## config.mk

```make
export PLATFORM = asap7
export DESIGN_NAME = pc_branch_unit
export DESIGN_NICKNAME = d
export VERILOG_FILES = /design/src/rtl/pc_branch_unit.sv
export SDC_FILE = /design/constraint.sdc
export NUM_CORES = 1
export LEC_CHECK = 0
export BUFFER_PORTS_ARGS = -buffer_cell BUFx2_ASAP7_75t_R
export CORE_MARGIN = 2
export CORE_UTILIZATION = 54
export CORNER = TC
export CTS_CLUSTER_DIAMETER = 30
export CTS_CLUSTER_SIZE = 16
export DETAILED_ROUTE_END_ITERATION = 8
export PLACE_DENSITY = 0.82
export SLEW_MARGIN = 20
export SYNTH_ARGS = -nofsm -noshare
export SYNTH_HDL_FRONTEND = slang
export SYNTH_SLANG_ARGS = --single-unit
```

## constraint.sdc

```tcl
# times in ps, capacitances in fF
create_clock -name clk -period 410 [get_ports clk]
set_input_delay 82 -clock clk [delete_from_list [all_inputs] [get_ports clk]]
set_output_delay 82 -clock clk [all_outputs]
set_load 0.5 [all_outputs]
```

## src/rtl/pc_branch_unit.sv

```systemverilog
// Program counter with PC-relative branch, absolute jump, call/return via a LIFO return stack, and stall.
// One-cycle latency from sampled control to pc; stall freezes pc, stack and error flags. Optional stats: PC_BRANCH_STATS_EN.
module pc_branch_unit #(
    parameter int            AW       = 8,
    parameter int            DEPTH    = 4,
    parameter logic [AW-1:0] RESET_PC = '0
) (
    input  logic          clk,
    input  logic          rst_n,
    input  logic          stall,
    input  logic          branch_en,
    input  logic          branch_taken,
    input  logic [AW-1:0] offset,
    input  logic          jump_en,
    input  logic          call_en,
    input  logic          ret_en,
    input  logic [AW-1:0] jump_addr,
    output logic [AW-1:0] pc,
    output logic          pc_valid,
    output logic          stack_full,
    output logic          stack_empty,
    output logic          err_ovf,
    output logic          err_unf
`ifdef PC_BRANCH_STATS_EN
    ,
    output logic [7:0]    taken_cnt
`endif
);

    localparam int PW = (DEPTH > 1) ? $clog2(DEPTH) : 1;
    localparam int CW = PW + 1;
    localparam logic [CW-1:0] FULL_CNT = CW'(DEPTH);

    typedef enum logic {IDLE, RUN} state_t;

    state_t        state_q, state_d;
    logic [AW-1:0] pc_q, pc_d;
    logic [CW-1:0] cnt_q, cnt_d;
    logic          ovf_q, ovf_d;
    logic          unf_q, unf_d;
    logic [AW-1:0] stack_q [DEPTH];
    logic [AW-1:0] stack_d [DEPTH];

    logic [AW-1:0] pc_inc;
    logic [PW-1:0] top_idx;
    logic          active;

    always_ff @(posedge clk or negedge rst_n) begin
        if (!rst_n) state_q <= IDLE;
        else        state_q <= state_d;
    end

    always_comb begin
        state_d = state_q;
        if (state_q == IDLE) state_d = RUN;
    end

    always_comb begin
        pc_valid = (state_q == RUN);
    end

    assign stack_empty = (cnt_q == '0);
    assign stack_full  = (cnt_q == FULL_CNT);
    assign pc_inc      = pc_q + AW'(1);
    // When full the low pointer bits wrap to 0, so subtracting one still lands on the top slot.
    assign top_idx     = cnt_q[PW-1:0] - PW'(1);
    assign active      = (state_q == RUN) && !stall;

    always_comb begin
        pc_d    = pc_q;
        cnt_d   = cnt_q;
        ovf_d   = ovf_q;
        unf_d   = unf_q;
        stack_d = stack_q;
        if (active) begin
            if (ret_en) begin
                if (!stack_empty) begin
                    pc_d  = stack_q[top_idx];
                    cnt_d = cnt_q - CW'(1);
                end else begin
                    pc_d  = pc_inc;
                    unf_d = 1'b1;
                end
            end else if (call_en) begin
                if (!stack_full) begin
                    stack_d[cnt_q[PW-1:0]] = pc_inc;
                    cnt_d = cnt_q + CW'(1);
                    pc_d  = jump_addr;
                end else begin
                    pc_d  = pc_inc;
                    ovf_d = 1'b1;
                end
            end else if (jump_en) begin
                pc_d = jump_addr;
            end else if (branch_en && branch_taken) begin
                pc_d = pc_inc + offset;
            end else begin
                pc_d = pc_inc;
            end
        end
    end

    always_ff @(posedge clk or negedge rst_n) begin
        if (!rst_n) begin
            pc_q  <= RESET_PC;
            cnt_q <= '0;
            ovf_q <= 1'b0;
            unf_q <= 1'b0;
        end else begin
            pc_q  <= pc_d;
            cnt_q <= cnt_d;
            ovf_q <= ovf_d;
            unf_q <= unf_d;
        end
    end

    // Entry contents are meaningless while the count excludes them, so no reset.
    always_ff @(posedge clk) begin
        stack_q <= stack_d;
    end

    assign pc      = pc_q;
    assign err_ovf = ovf_q;
    assign err_unf = unf_q;

`ifdef PC_BRANCH_STATS_EN
    logic       redirect;
    logic [7:0] taken_cnt_q, taken_cnt_d;

    always_comb begin
        redirect = 1'b0;
        if (active) begin
            if (ret_en)                      redirect = !stack_empty;
            else if (call_en)                redirect = !stack_full;
            else if (jump_en)                redirect = 1'b1;
            else if (branch_en && branch_taken) redirect = 1'b1;
        end
    end

    always_comb begin
        taken_cnt_d = taken_cnt_q;
        if (redirect && (taken_cnt_q != 8'hFF)) taken_cnt_d = taken_cnt_q + 8'd1;
    end

    always_ff @(posedge clk or negedge rst_n) begin
        if (!rst_n) taken_cnt_q <= 8'd0;
        else        taken_cnt_q <= taken_cnt_d;
    end

    assign taken_cnt = taken_cnt_q;
`endif

endmodule

```

# Word-level counts from Yosys, hierarchy flattened

Cells that the tools add are included.

Eq/ne operators: 3
Add/sub/neg operators: 5
Mux-type cells: 16
Magnitude comparators: 3
Reductions and logical operators: 10
Bitwise operators: 4

Operators by type and width:

| kind                                                        | number |
|---|---|
| 2-to-1 mux 8 bit                                            | 9 |
| bitwise mux 32 bit                                          | 1 |
| binary-select mux 8 bit (select 2 bit)                      | 1 |
| demux 8 bit (select 2 bit)                                  | 1 |
| 2-to-1 mux 3 bit                                            | 4 |
| AND reduction 4 bit                                         | 3 |
| adder 8 x 1 -> 8 bit (second input constant)                | 1 |
| adder 8 bit                                                 | 1 |
| greater-or-equal comparator 3 bit (second input constant)   | 2 |
| NOT 2 -> 3 bit                                              | 2 |
| inequality test 2 bit (second input constant)               | 2 |
| adder 3 x 1 -> 3 bit (second input constant)                | 1 |
| equality test 3 bit (second input constant)                 | 1 |
| logical AND 1 bit                                           | 3 |
| zero test 3 bit                                             | 1 |
| less-than comparator 3 x 1 -> 1 bit (second input constant) | 1 |
| AND reduction 3 bit                                         | 1 |
| subtractor 3 x 1 -> 3 bit (second input constant)           | 1 |
| NOT 1 bit                                                   | 2 |
| nonzero test 2 bit                                          | 1 |
| subtractor 2 x 1 -> 2 bit (second input constant)           | 1 |
| zero test 1 bit                                             | 1 |

Bits in registers: 46
Logic and storage cells: 50
Output and inout bits: 13
Input bits: 24

# Longest topological paths before layout

Gate-level depths: netlist of run 1.

Word-level depth: 7
Gate-level depth with buffers: 12
Gate-level depth less buffers: 11

# Least setup slack after synthesis of run 1

OpenSTA, ideal clock, no wires.

Kind: flip-flop to flip-flop
Start point: register pc_q[0], in the netlist pc[0]
End point: register pc_q[7], in the netlist pc[7]
Data required time: 401.5 ps
Setup time: 8.5 ps
Slack: -41.8 ps
Path buffers: 1
Arrival time: 443.3 ps
Stages on the path, launching flop included: 12
Period minus slack after synthesis: 451.8 ps
Path through: DFFASRHQNx1 > BUFx2 > XOR2x2 > FAx1 > FAx1 > AND3x1 > OAI21x1 > OR2x2 > OR4x1 > OA31x2 > AO221x1 > OA211x2

Longest elaborated chain between the ends: 6
Elaborated cells between the ends (all ways): 8

Ends and longest elaborated chain:

| item                     | line | source |
|---|---|---|
| start: declaration       | 37   | `logic [AW-1:0] pc_q, pc_d;` |
| start signal: assignment | 110  | `pc_q <= pc_d;` |
| adder 8 x 1 -> 8 bit     | 64   | `assign pc_inc = pc_q + AW'(1);` |
| named net pc_inc[1]      | 44   | `logic [AW-1:0] pc_inc;` |
| adder 8 bit              | 96   | `pc_d = pc_inc + offset;` |
| 2-to-1 mux 8 bit         | 95   | `end else if (branch_en && branch_taken) begin` |
| 2-to-1 mux 8 bit         | 93   | `end else if (jump_en) begin` |
| 2-to-1 mux 8 bit         | 84   | `end else if (call_en) begin` |
| 2-to-1 mux 8 bit         | 76   | `if (ret_en) begin` |

The timed path passes the listed nets, and every way through them passes these cells.
A chain may end at the register's enable or synchronous reset.

# Worst setup path in the final report of run 1

Ends and elaborated chain as after synthesis.

==> metrics.md, run 1 <==
| Metric | Value |
|---|---|
| M2 wire length | `~410 µm` |
| Post-synth ARST share | `~30%` |
| Initial drt markers | `approximately 110` |
| Die width | `about 13 µm` |
| Inserted Clock Buffers | `5` |
| CTS Buffer Depth | `2` |
| Clock slew at reported path FFs | `45 ps` |
| Fin nets | `474` |
| Synth warn | `1` |
| Final Instance Count excl. Fillers | `approximately 520` |
| Clock net sink count | `46` |
| DRC errors left | `0` |
| Hold Buf Count CTS | `0` |
| WHS | `around 19 ps` |
| Worst reg-to-reg setup slack | `-7 ps` |
| M4 global-route usage | `under 10%` |
| GR Util All Layers | `around 7.1%` |
| M2 global-route usage | `17.32%` |
| Setup TNS | `-13.26 ps` |
| Power Total | `a little under 0.9 mW` |
| Unrepaired setup endpoints after global routing | `yes` |
| Max Fclk | `approximately 2400 MHz` |
| M3 usage | `approximately 14%` |
| VDD IR max | `between 5000 and 6000 µV` |
| Synth Flop Type | `DFFHQNx1` |
| Final Cycle Share | `101.8%` |
| Die area | `181.3 µm²` |
| DP HPWL | `814.2 µm` |
| Crit path DAT | `473 ps` |
| Area after DPL | `about 54 µm²` |
| Cell Area, Synth | `slightly below 50 µm²` |
| Die Ht | `13.47 µm` |
| Post-Place Setup Slack | `-4.161 ps` |
| Worst Skew | `between 5 and 6 ps` |
| Largest net degree at the start of global routing | `36` |
| Via/cell ratio | `7.323` |
| Register area share after synthesis | `a little under a third` |
| DR vias | `3786` |
| Max-cap violations | `0` |
| Cell Pwr Density | `15910 mW/mm²` |
| Worst-path fanout max | `5` |
| Gpl congestion | `~0.58` |
| Worst min path class | `primary input to async pin` |
| Failing checks | `negative setup slack` |
| Final Util | `a little over three fifths` |
| M4 wire len | `roughly 140 µm` |
| Final setup fails | `2` |
| Worst setup slack after layout | `-7.348 ps` |
| Synth unique cells | `40` |
| Drt total wl | `1.061 mm` |
| Final Cell Area | `around 55 µm²` |
| Static Leak | `41.54 nW` |
| Worst-skew pair later-pin latency | `a little under 60 ps` |
| Final hold violations | `0` |
| Total grt overflow | `0` |
| Area Overhead vs Synth | `12.74%` |
| GR peak layer | `M2` |
| Status | `complete, but fails checks` |
| TritonCTS clock tree | `built` |
| Placement Rows | `34` |
| Reg2reg end | `pc[7]$_DFFE_PN0P_` |
| Minimum clock period | `~420 ps` |
| Critical Path Source Type | `flip-flop` |
| Syn Area/Cell | `between 0.1 and 0.15 µm²` |
| Core Box Area | `roughly 86 µm²` |
| Initial Util | `56.10%` |
| Ratio of cells with drive above 1 in the final layout | `40.09%` |
| M3 wire length | `slightly below 500 µm` |
| # fillers | `436` |
| CP Capture Type | `flip-flop` |
| Yosys reg bits | `between 40 and 50` |
| First-pass GRT wire length | `between 1.5 and 2 mm` |
| CTS H-tree lvls | `2` |
| Vias in the first global route | `approximately 3400` |
| Max Slew Vio Count | `0` |
| Root buf cell | `BUFx2` |
| Slew HR | `between 50% and 60%` |
| Top Ports | `37` |
| Slew @ Worst Pin | `roughly 140 ps` |
| Port bufs | `36` |
| RR Startpoint | `pc[0]$_DFFE_PN0P_` |
| Reg2Reg Depth | `10` |
| Pre-Repair DR Iteration Count | `2` |
| WL per Instance | `slightly above 2 µm` |
| Post-Syn Instances | `slightly below 400` |
| Worst path required time | `about 470 ps` |
| Final ANT Viol Nets | `0` |
| Critical path class | `flip-flop to flip-flop` |
| Placed insts | `506` |
| Antenna Cells | `0` |
[placed cells by master (no fill, tap or decap), drive strengths merged, types with 10 or more instances in the layout]
cell	n
OAI21	17
AND3	15
OR3	11
OR2	14
TIEHI	15
NOR2	11
NAND2	51
DFFHQN	32
OR4	10
XNOR2	10
AO21	21
AND2	13
BUF	69
OA21	45
OA211	20
INV	38
DFFASRHQN	14
[cell type report]
cell class | count | area [µm²] | area share [%]
Inverter | 37 | 1.618 | 2.966
Tie cell | 15 | 0.6561 | 1.203
Tap cell | 68 | 1.983 | 3.634
Sequential cell | 46 | 14.64 | 26.83
Timing Repair Buffer | 62 | 5.016 | 9.193
Multi-Input combinational cell | 281 | 29.98 | 54.94
Clock inverter | 1 | 0.1166 | 0.2138
Clock buffer | 7 | 0.5540 | 1.015
[Yosys cell counts (2+ instances only)]
cell,n,share of area (%)
AND2x2,13,2.4
OAI21x1,17,4.1
NAND2x1,51,9.2
DFFASRHQNx1,14,11
AO221x1,5,1.5
XOR2x2,4,1.3
DFFHQNx1,32,19
NOR3x1,5,1.7
AOI21x1,5,1.2
XNOR2x2,8,2.7
AO32x1,3,0.72
FAx1,2,0.84
OR3x1,11,2.0
AND3x1,15,2.7
AND4x1,4,0.84
BUFx6f,2,0.60
AO21x1,21,3.8
BUFx2,23,3.5
OR2x2,14,2.5
INVx1,37,3.3
AOI211x1,3,1.1
OA31x2,2,0.90
NOR2x1,11,2.0
XNOR2x1,2,0.72
OA21x2,45,9.5
OR4x1,10,2.1
OA211x2,20,4.8
[report_power, final]
group	internal [mW]	switching (mW)	leakage [nW]
clock	0.0211	0.0457	0.699
sequential	0.231	0.0444	9.77
combinational	0.272	0.254	31.1
total	0.524	0.344	41.5
[logic make-up (layout without fill, tap and decap cells)]
family	count (synthesis)	count (layout)	share of synthesized area, %
simple gates	137	137	26.21
xor+xnor	14	14	4.700
other cells	1	15	0.09039
compound gates	128	128	30.07
buf+inv	64	107	7.834
fa+ha+maj	2	2	0.8436
flops	46	46	30.25
[timing repair]
action,4_1_cts,5_1_grt
setup buffers,2,1
setup endpoints to repair,2,4
gates resized for setup,0,1
pin swaps,1,5
[metal layers]
metal | vias up | part of all wire (%)
M1 | 1446 | -
M2 | 2062 | 38
M3 | 255 | 47
M4 | 23 | 13
M5 | 0 | 2.1
M6 | 0 | 0
M7 | - | 0
[flip-flops by register name (all words and copies together) (netlist names)]
name      count
pc            8
err_ovf       1
cnt_q         3
pc_valid      1
err_unf       1
stack_q      32
[critical path, cell delays in order (launching register included)]
cell	delay, ps
DFFASRHQNx1	85
XOR2x2	49
FAx1	28
FAx1	55
AND3x1	35
OAI21x1	10
OR2x2	29
OR4x1	34
OA31x2	27
AO221x1	27
OA211x2	35
[worst max-delay path by stage]
stage | from | end | slack, ps | depth (start not counted)
floorplan | pc[0]$_DFFE_PN0P_ | pc[7]$_DFFE_PN0P_ | -33 | 11
global placement | pc[0]$_DFFE_PN0P_ | pc[7]$_DFFE_PN0P_ | 3 | 10
detailed placement | pc[0]$_DFFE_PN0P_ | pc[7]$_DFFE_PN0P_ | -4 | 10
CTS | pc[0]$_DFFE_PN0P_ | pc[7]$_DFFE_PN0P_ | -7 | 10
global route | pc[0]$_DFFE_PN0P_ | pc[7]$_DFFE_PN0P_ | -21 | 10
finish | pc[0]$_DFFE_PN0P_ | pc[7]$_DFFE_PN0P_ | -7 | 10
Note: power is estimated with default switching activity, not from simulation.
==> run 2: changes to the inputs <==
--- a/config.mk
+++ b/config.mk
@@ -13,6 +13,7 @@
 export CTS_CLUSTER_SIZE = 16
 export DETAILED_ROUTE_END_ITERATION = 8
 export PLACE_DENSITY = 0.82
+export RECOVER_POWER = 50
 export SLEW_MARGIN = 20
 export SYNTH_ARGS = -nofsm -noshare
 export SYNTH_HDL_FRONTEND = slang
==> metrics.md, run 2 (synthesized netlist as in run 1, its figures left out) <==
| Metric | Value |
|---|---|
| Area occupied by multi-input gates | `29.98 µm² (unchanged)` |
| Ratio of cells with drive above 1 in the final layout | `40.09% (unchanged)` |
| First-pass GRT wire length | `1.707 mm (unchanged)` |
| Worst path bufs/invs | `0 (unchanged)` |
| Worst path required time | `466 ps (about the same)` |
| Crit-path cells | `XOR2x2 > FAx1 > FAx1 > AND3x1 > OAI21x1 > OR2x2 > OR4x1 > OA31x2 > AO221x1 > OA211x2` |
| Fin nets | `474 (unchanged)` |
| Critical path class | `flip-flop to flip-flop` |
| Via/cell ratio | `7.335 (+0.16%)` |
| Worst reg-to-reg setup slack | `-7 ps (about the same)` |
| # fillers | `438 (+0.46%)` |
| GR Util All Layers | `7.125% (unchanged)` |
| CP Capture Type | `flip-flop` |
| Top delay family on crit path | `compound AO/OA/AOI/OAI gates` |
| WHS | `19.04 ps (-0.2781 ps)` |
| Most common cell after layout, fill and taps aside | `NAND2x1` |
| Power Total | `0.8672 mW (-0.10%)` |
| Crit path top cell by count | `FAx1` |
| Final hold violations | `0 (unchanged)` |
| Cell Pwr Density | `15910 mW/mm² (about the same)` |
| Static Leak | `41.31 nW (-0.57%)` |
| VDD IR max | `5622 µV (-0.30%)` |
| Critical Path Source Type | `flip-flop` |
| Worst-skew pair later-pin latency | `58 ps (about the same)` |
| Final Util | `63.18% (-0.068 points)` |
| Initial drt markers | `108 (unchanged)` |
| Pre-Repair DR Iteration Count | `4 (+2)` |
| Failing checks | `negative setup slack` |
| Core Box Area | `86.26 µm² (unchanged)` |
| Crit path DAT | `473 ps (about the same)` |
| Clock slew at reported path FFs | `46 ps (about the same)` |
| Most flops, register | `stack_q` |
| Die area | `181.3 µm² (unchanged)` |
| Largest net degree at the start of global routing | `36 (unchanged)` |
| Final ANT Viol Nets | `0 (unchanged)` |
| Placed insts | `506 (unchanged)` |
| Status | `complete, but fails checks` |
| Hold Buf Count CTS | `0 (unchanged)` |
| Root buf cell | `BUFx2` |
| Final Instance Count excl. Fillers | `517 (unchanged)` |
| Worst Skew | `5.627 ps (-0.09837 ps)` |
| TritonCTS clock tree | `built` |
| Max Slew Vio Count | `0 (unchanged)` |
| WL per Instance | `2.054 µm (about the same)` |
| Unrepaired setup endpoints after global routing | `yes` |
| Max Fclk | `2399 MHz (+0.11%)` |
| Port bufs | `36 (unchanged)` |
| DP HPWL | `814.2 µm (unchanged)` |
| Placement Rows | `34 (unchanged)` |
| Gpl congestion | `0.5841 (unchanged)` |
| Drt total wl | `1.062 mm (about the same)` |
| Worst min path class | `primary input to async pin` |
| Worst setup slack after layout | `-6.893 ps (+0.4549 ps)` |
| Storage cell area | `14.64 µm² (unchanged)` |
| DR vias | `3792 (+0.16%)` |
| Final Cycle Share | `101.7% (-0.11 points)` |
| Minimum clock period | `416.9 ps (-0.4549 ps)` |
| Area Overhead vs Synth | `12.62%` |
| Slew HR | `53.90% (-1.9 points)` |
| DRC errors left | `0 (unchanged)` |
| Antenna Cells | `0 (unchanged)` |
| CTS H-tree lvls | `2 (unchanged)` |
| Most frequent cells in the layout | `NAND2x1, BUFx2, OA21x2` |
| Inserted Clock Buffers | `5 (unchanged)` |
| CTS Buffer Depth | `2 (unchanged)` |
| Vias in the first global route | `3371 (unchanged)` |
| Worst-path fanout max | `5 (unchanged)` |
| Max-cap violations | `0 (unchanged)` |
| Final setup fails | `2 (unchanged)` |
| Slew @ Worst Pin | `147.5 ps (+6.057 ps)` |
| Max reg flops | `32 (unchanged)` |
| Post-Place Setup Slack | `-4.161 ps (unchanged)` |
| Largest stage delay on the critical path | `85 ps (about the same)` |
| Clock net sink count | `46 (unchanged)` |
| Die Ht | `13.47 µm (unchanged)` |
| Total grt overflow | `0 (unchanged)` |
| Top Ports | `37 (unchanged)` |
| Die width | `13.47 µm (unchanged)` |
| Initial Util | `56.10% (unchanged)` |
| Max stage delay cell, worst path | `DFFASRHQNx1` |
==> run 2: cell type report <==
type                    count  share of cell area, %
clock buffers               7                  1.017
clock inverters             1                 0.2140
inverters                  37                  2.970
multi-input cells         281                  55.00
flip-flops and latches     46                  26.86
well taps                  68                  3.638
tie cells                  15                  1.204
repair buffers             62                  9.096
==> run 2: layer usage <==
metal	global-route usage, %	vias up	part of all wire (%)	wire length, µm
M1	-	1446	-	-
M2	17.32	2015	37	394
M3	13.61	302	47	498
M4	2.425	29	14	145
M5	1.230	0	2.2	23
M6	0	0	0	0
M7	0	-	0	0
==> run 2: path summary, 6_finish.rpt <==
check	start	endpoint	cells past startpoint
worst max-delay path	pc[0]$_DFFE_PN0P_	pc[7]$_DFFE_PN0P_	10
worst max register to register	pc[0]$_DFFE_PN0P_	pc[7]$_DFFE_PN0P_	10
max in group asynchronous	rst_n	pc[2]$_DFFE_PN0P_	1
worst min register to register	err_ovf$_DFFE_PN0P_	err_ovf$_DFFE_PN0P_	1
min in group clk	err_ovf$_DFFE_PN0P_	err_ovf$_DFFE_PN0P_	1
worst min-delay path	rst_n	cnt_q[2]$_DFFE_PN0P_	1
==> run 2: timing repair <==
action / in CTS / in global routing
gates resized for setup: 0 / 1
setup buffers: 2 / 1
pin swaps: 1 / 5
setup endpoints to repair: 2 / 4
==> run 2: report_power, final <==
part           leakage (nW)  switching (mW)  internal, mW
combinational          30.8           0.253         0.271
sequential             9.77          0.0443         0.231
clock                 0.699          0.0458        0.0211
==> run 2: metrics by stage <==
step                      setup TNS (ps)  cell area, µm²
after floorplan                   -60.04           49.02
after global placement                 0           53.51
after detailed placement          -4.161           53.51
after CTS                         -8.039           54.35
after global routing              -49.42           54.50
final                             -13.39           54.50
==> run 3: changes to the inputs <==
--- a/config.mk
+++ b/config.mk
@@ -5,6 +5,7 @@
 export SDC_FILE = /design/constraint.sdc
 export NUM_CORES = 1
 export LEC_CHECK = 0
+export ABC_AREA = 1
 export BUFFER_PORTS_ARGS = -buffer_cell BUFx2_ASAP7_75t_R
 export CORE_MARGIN = 2
 export CORE_UTILIZATION = 54
@@ -12,9 +13,9 @@
 export CTS_CLUSTER_DIAMETER = 30
 export CTS_CLUSTER_SIZE = 16
 export DETAILED_ROUTE_END_ITERATION = 8
-export PLACE_DENSITY = 0.82
+export PLACE_DENSITY = 0.83
 export RECOVER_POWER = 50
-export SLEW_MARGIN = 20
+export SLEW_MARGIN = 25
 export SYNTH_ARGS = -nofsm -noshare
 export SYNTH_HDL_FRONTEND = slang
 export SYNTH_SLANG_ARGS = --single-unit
==> metrics.md, run 3 <==
| Metric | Value |
|---|---|
| Yosys reg bits | `46 (unchanged)` |
| Die width | `13.21 µm (-1.9%)` |
| Worst Skew | `7.109 ps (+1.483 ps)` |
| Initial drt markers | `47 (-56%)` |
| Area Overhead vs Synth | `10.86%` |
| Drt total wl | `941 µm (-11%)` |
| Largest net degree at the start of global routing | `17 (-53%)` |
| Total grt overflow | `0 (unchanged)` |
| Most common cell in the netlist | `INVx1` |
| Clock slew at reported path FFs | `47 ps (+2 ps)` |
| Worst reg-to-reg setup slack | `20 ps (+27 ps)` |
| Max Fclk | `2563 MHz (+6.8%)` |
| Largest stage delay on the critical path | `86 ps (about the same)` |
| Final ANT Viol Nets | `0 (unchanged)` |
| Most flops, register | `stack_q` |
| Storage cell area | `14.64 µm² (unchanged)` |
| Most common cell after layout, fill and taps aside | `INVx1` |
| Unrepaired setup endpoints after global routing | `no` |
| Core Box Area | `81.31 µm² (-5.7%)` |
| Static Leak | `34.62 nW (-16%)` |
| Seq pwr share | `35.0% (+3.2 points)` |
| CTS resizes | `0 (unchanged)` |
| # fillers | `451 (+3.0%)` |
| Reg2reg end | `pc[5]$_DFFE_PN0P_` |
| Setup TNS | `0 ps (+13.39 ps)` |
| Final setup fails | `0 (-2)` |
| Synth Flop Type | `DFFHQNx1` |
| Worst path required time | `455 ps (-11 ps)` |
| VDD IR max | `3560 µV (-37%)` |
| Reg2Reg Depth | `9 (-1)` |
| Critical path class | `flip-flop to flip-flop` |
| WL per Instance | `1.905 µm (-7.3%)` |
| Combinational Power Share | `56.6% (-3.9 points)` |
| Clock net sink count | `46 (unchanged)` |
| Clock share of power | `8.4% (+0.7 points)` |
| Ratio of cells with drive above 1 in the final layout | `21.96% (-18 points)` |
| Area after DPL | `50.11 µm² (-6.3%)` |
| Status | `completed` |
| RR Startpoint | `pc[0]$_DFFE_PN0P_` |
| Initial Util | `56.32% (+0.22 points)` |
| Final Cell Area | `50.77 µm² (-6.8%)` |
| Top-area cell type share of the netlist area | `20.38% (+1.1 points)` |
| Antenna Cells | `0 (unchanged)` |
| Hold Buf Count CTS | `0 (unchanged)` |
| Die Ht | `13.21 µm (-1.9%)` |
| Synth unique cells | `37 (-7.5%)` |
| Crit path DAT | `435 ps (-38 ps)` |
| Minimum clock period | `390.2 ps (-26.67 ps)` |
| TritonCTS clock tree | `built` |
| Via/cell ratio | `6.777 (-7.6%)` |
| Root buf cell | `BUFx2` |
| Final Cycle Share | `95.18% (-6.5 points)` |
| Most frequent cells in the layout | `INVx1, AO21x1, NOR2x1` |
| Cell Pwr Density | `16720 mW/mm² (+5.1%)` |
| Top delay family on crit path | `adder cells` |
| Worst-path fanout max | `7 (+2)` |
| Fin nets | `453 (-4.4%)` |
| Switching pwr | `0.3705 mW (+7.9%)` |
| CTS H-tree lvls | `2 (unchanged)` |
| Top Ports | `37 (unchanged)` |
| Placement Rows | `33 (-2.9%)` |
| DRC errors left | `0 (unchanged)` |
| Worst path bufs/invs | `0 (unchanged)` |
| Die area | `174.5 µm² (-3.8%)` |
| Max stage delay cell, worst path | `DFFASRHQNx1` |
| First-pass GRT wire length | `1.523 mm (-11%)` |
| Post-Syn Instances | `380 (-3.1%)` |
| Gpl congestion | `0.5703 (-2.4%)` |
| GR Util All Layers | `6.582% (-0.54 points)` |
| Area occupied by multi-input gates | `26.55 µm² (-11%)` |
| Setup bufs post-CTS | `0 (-2)` |
| Max reg flops | `32 (unchanged)` |
| DR vias | `3348 (-12%)` |
| Slew HR | `54.98% (+1.1 points)` |
| CTS Buffer Depth | `2 (unchanged)` |
| Crit-path cells | `XOR2x2 > FAx1 > FAx1 > NAND3x2 > AOI21x1 > XOR2x1 > NOR2x1 > OA21x2 > OA21x2` |
| DP HPWL | `756.5 µm (-7.1%)` |
| Register area share after synthesis | `31.96% (+1.7 points)` |
| Cell Area, Synth | `45.80 µm² (-5.4%)` |
| Slew @ Worst Pin | `144.1 ps (-3.440 ps)` |
| Switching Share | `43.64% (+4.1 points)` |
| Synth area leaders | `DFFHQNx1, DFFASRHQNx1, AO21x1` |
| Dominant cell type by area after synthesis | `DFFHQNx1` |
| CP Capture Type | `flip-flop` |
| Worst min path class | `primary input to async pin` |
| Final hold violations | `0 (unchanged)` |
| Inserted Clock Buffers | `5 (unchanged)` |
| Synth warn | `1 (unchanged)` |
| Int Power | `0.4784 mW (-8.7%)` |
| Post-synth ARST share | `30.43% (unchanged)` |
| Max-cap violations | `0 (unchanged)` |
| Port bufs | `36 (unchanged)` |
| Synth top cells by count | `INVx1, AO21x1, NOR2x1` |
| Pre-Repair DR Iteration Count | `2 (-2)` |
| Vias in the first global route | `3074 (-8.8%)` |
| Max Slew Vio Count | `0 (unchanged)` |
| Syn Area/Cell | `0.1205 µm² (-2.4%)` |
| Worst-skew pair later-pin latency | `59 ps (about the same)` |
| Critical Path Source Type | `flip-flop` |
-- run 3: cell count changes after synthesis, moves of 7 or more --
cell     previous run  this run
NOR2x1             11        48
NAND2x1            51        15
OA21x2             45        10
INVx1              37        71
AO21x1             21        54
OA211x2            20         2
OR2x2              14         0
BUFx2              23        10
AOI21x1             5        15
OR4x1              10         1
OR3x1              11         3
NOR2x2              0         7
XNOR2x2             8         1
-- run 3: metal layers --
layer  part of all wire, %  global-route usage [%]  wire length, µm  vias to the layer above
M4                     9.9                   1.611               93                       26
M5                     2.7                   1.650               25                        0
M1                       -                       -                -                     1308
M3                      50                   13.87              467                      217
M2                      38                   14.56              355                     1797
M6                       0                       0                0                        0
M7                       0                       0                0                        -
-- run 3: how the worst max path moves through the flow --
| stage | start | to | slack, ps | cells after the start |
|---|---|---|---|---|
| detailed placement | pc[0]$_DFFE_PN0P_ | pc[5]$_DFFE_PN0P_ | 28 | 9 |
| CTS | pc[0]$_DFFE_PN0P_ | pc[5]$_DFFE_PN0P_ | 22 | 9 |
| floorplan | pc[1]$_DFFE_PN0P_ | pc[5]$_DFFE_PN0P_ | 52 | 9 |
| global route | pc[0]$_DFFE_PN0P_ | pc[5]$_DFFE_PN0P_ | 11 | 9 |
| finish | pc[0]$_DFFE_PN0P_ | pc[5]$_DFFE_PN0P_ | 20 | 9 |
| global placement | pc[0]$_DFFE_PN0P_ | pc[5]$_DFFE_PN0P_ | 34 | 9 |
-- run 3: worst register-to-register path, stage by stage, from the launching register on --
cell and delay (ps):
DFFASRHQNx1 86, XOR2x2 51, FAx1 46, FAx1 54, NAND3x2 35, AOI21x1 20
XOR2x1 29, NOR2x1 12, OA21x2 24, OA21x2 20
-- run 3: cell families after synthesis --
family | after synthesis | synth area share, %
DFF | 46 | 31.96
other | 1 | 0.09551
and+or+nand+nor | 104 | 22.83
AOI/OAI and AO/OA | 126 | 29.83
adders and majority gates | 3 | 1.178
buffers and inverters | 88 | 9.838
xor gates and xnor gates | 12 | 4.266
-- run 3: cell type report --
cell class                      instances  share of cell area (%)
Multi-Input combinational cell        245                   52.30
Sequential cell                        46                   28.83
Inverter                               73                   6.318
Timing Repair Buffer                   41                   5.974
Tap cell                               66                   3.791
Tie cell                               15                   1.292
Clock buffer                            6                   1.120
Clock inverter                          2                  0.3733
-- run 3: per-stage QoR --
stage | setup slack [ps] | instances | hold slack, ps | power [mW] | util (%)
floorplan | 51.98 | 394 | 60.84 | 0.7155 | -
CTS | 21.69 | 494 | 18.24 | 0.8513 | 62.56
global placement | 34.29 | 486 | 63.25 | 0.7782 | 61.63
finish | 19.78 | 494 | 18.22 | 0.8489 | 62.43
global route | 11.23 | 494 | 15.72 | 0.8824 | 62.43
detailed placement | 28.27 | 486 | 63.26 | 0.7830 | 61.63
-- run 3: power by group through the flow --
stage | Sequential (mW) | Clock (mW) | Combinational, mW
finish | 0.297 | 0.0717 | 0.480
floorplan | 0.295 | 0 | 0.420
CTS | 0.297 | 0.0725 | 0.482
global placement | 0.302 | 0 | 0.476
detailed placement | 0.303 | 0 | 0.480
global route | 0.301 | 0.0767 | 0.505
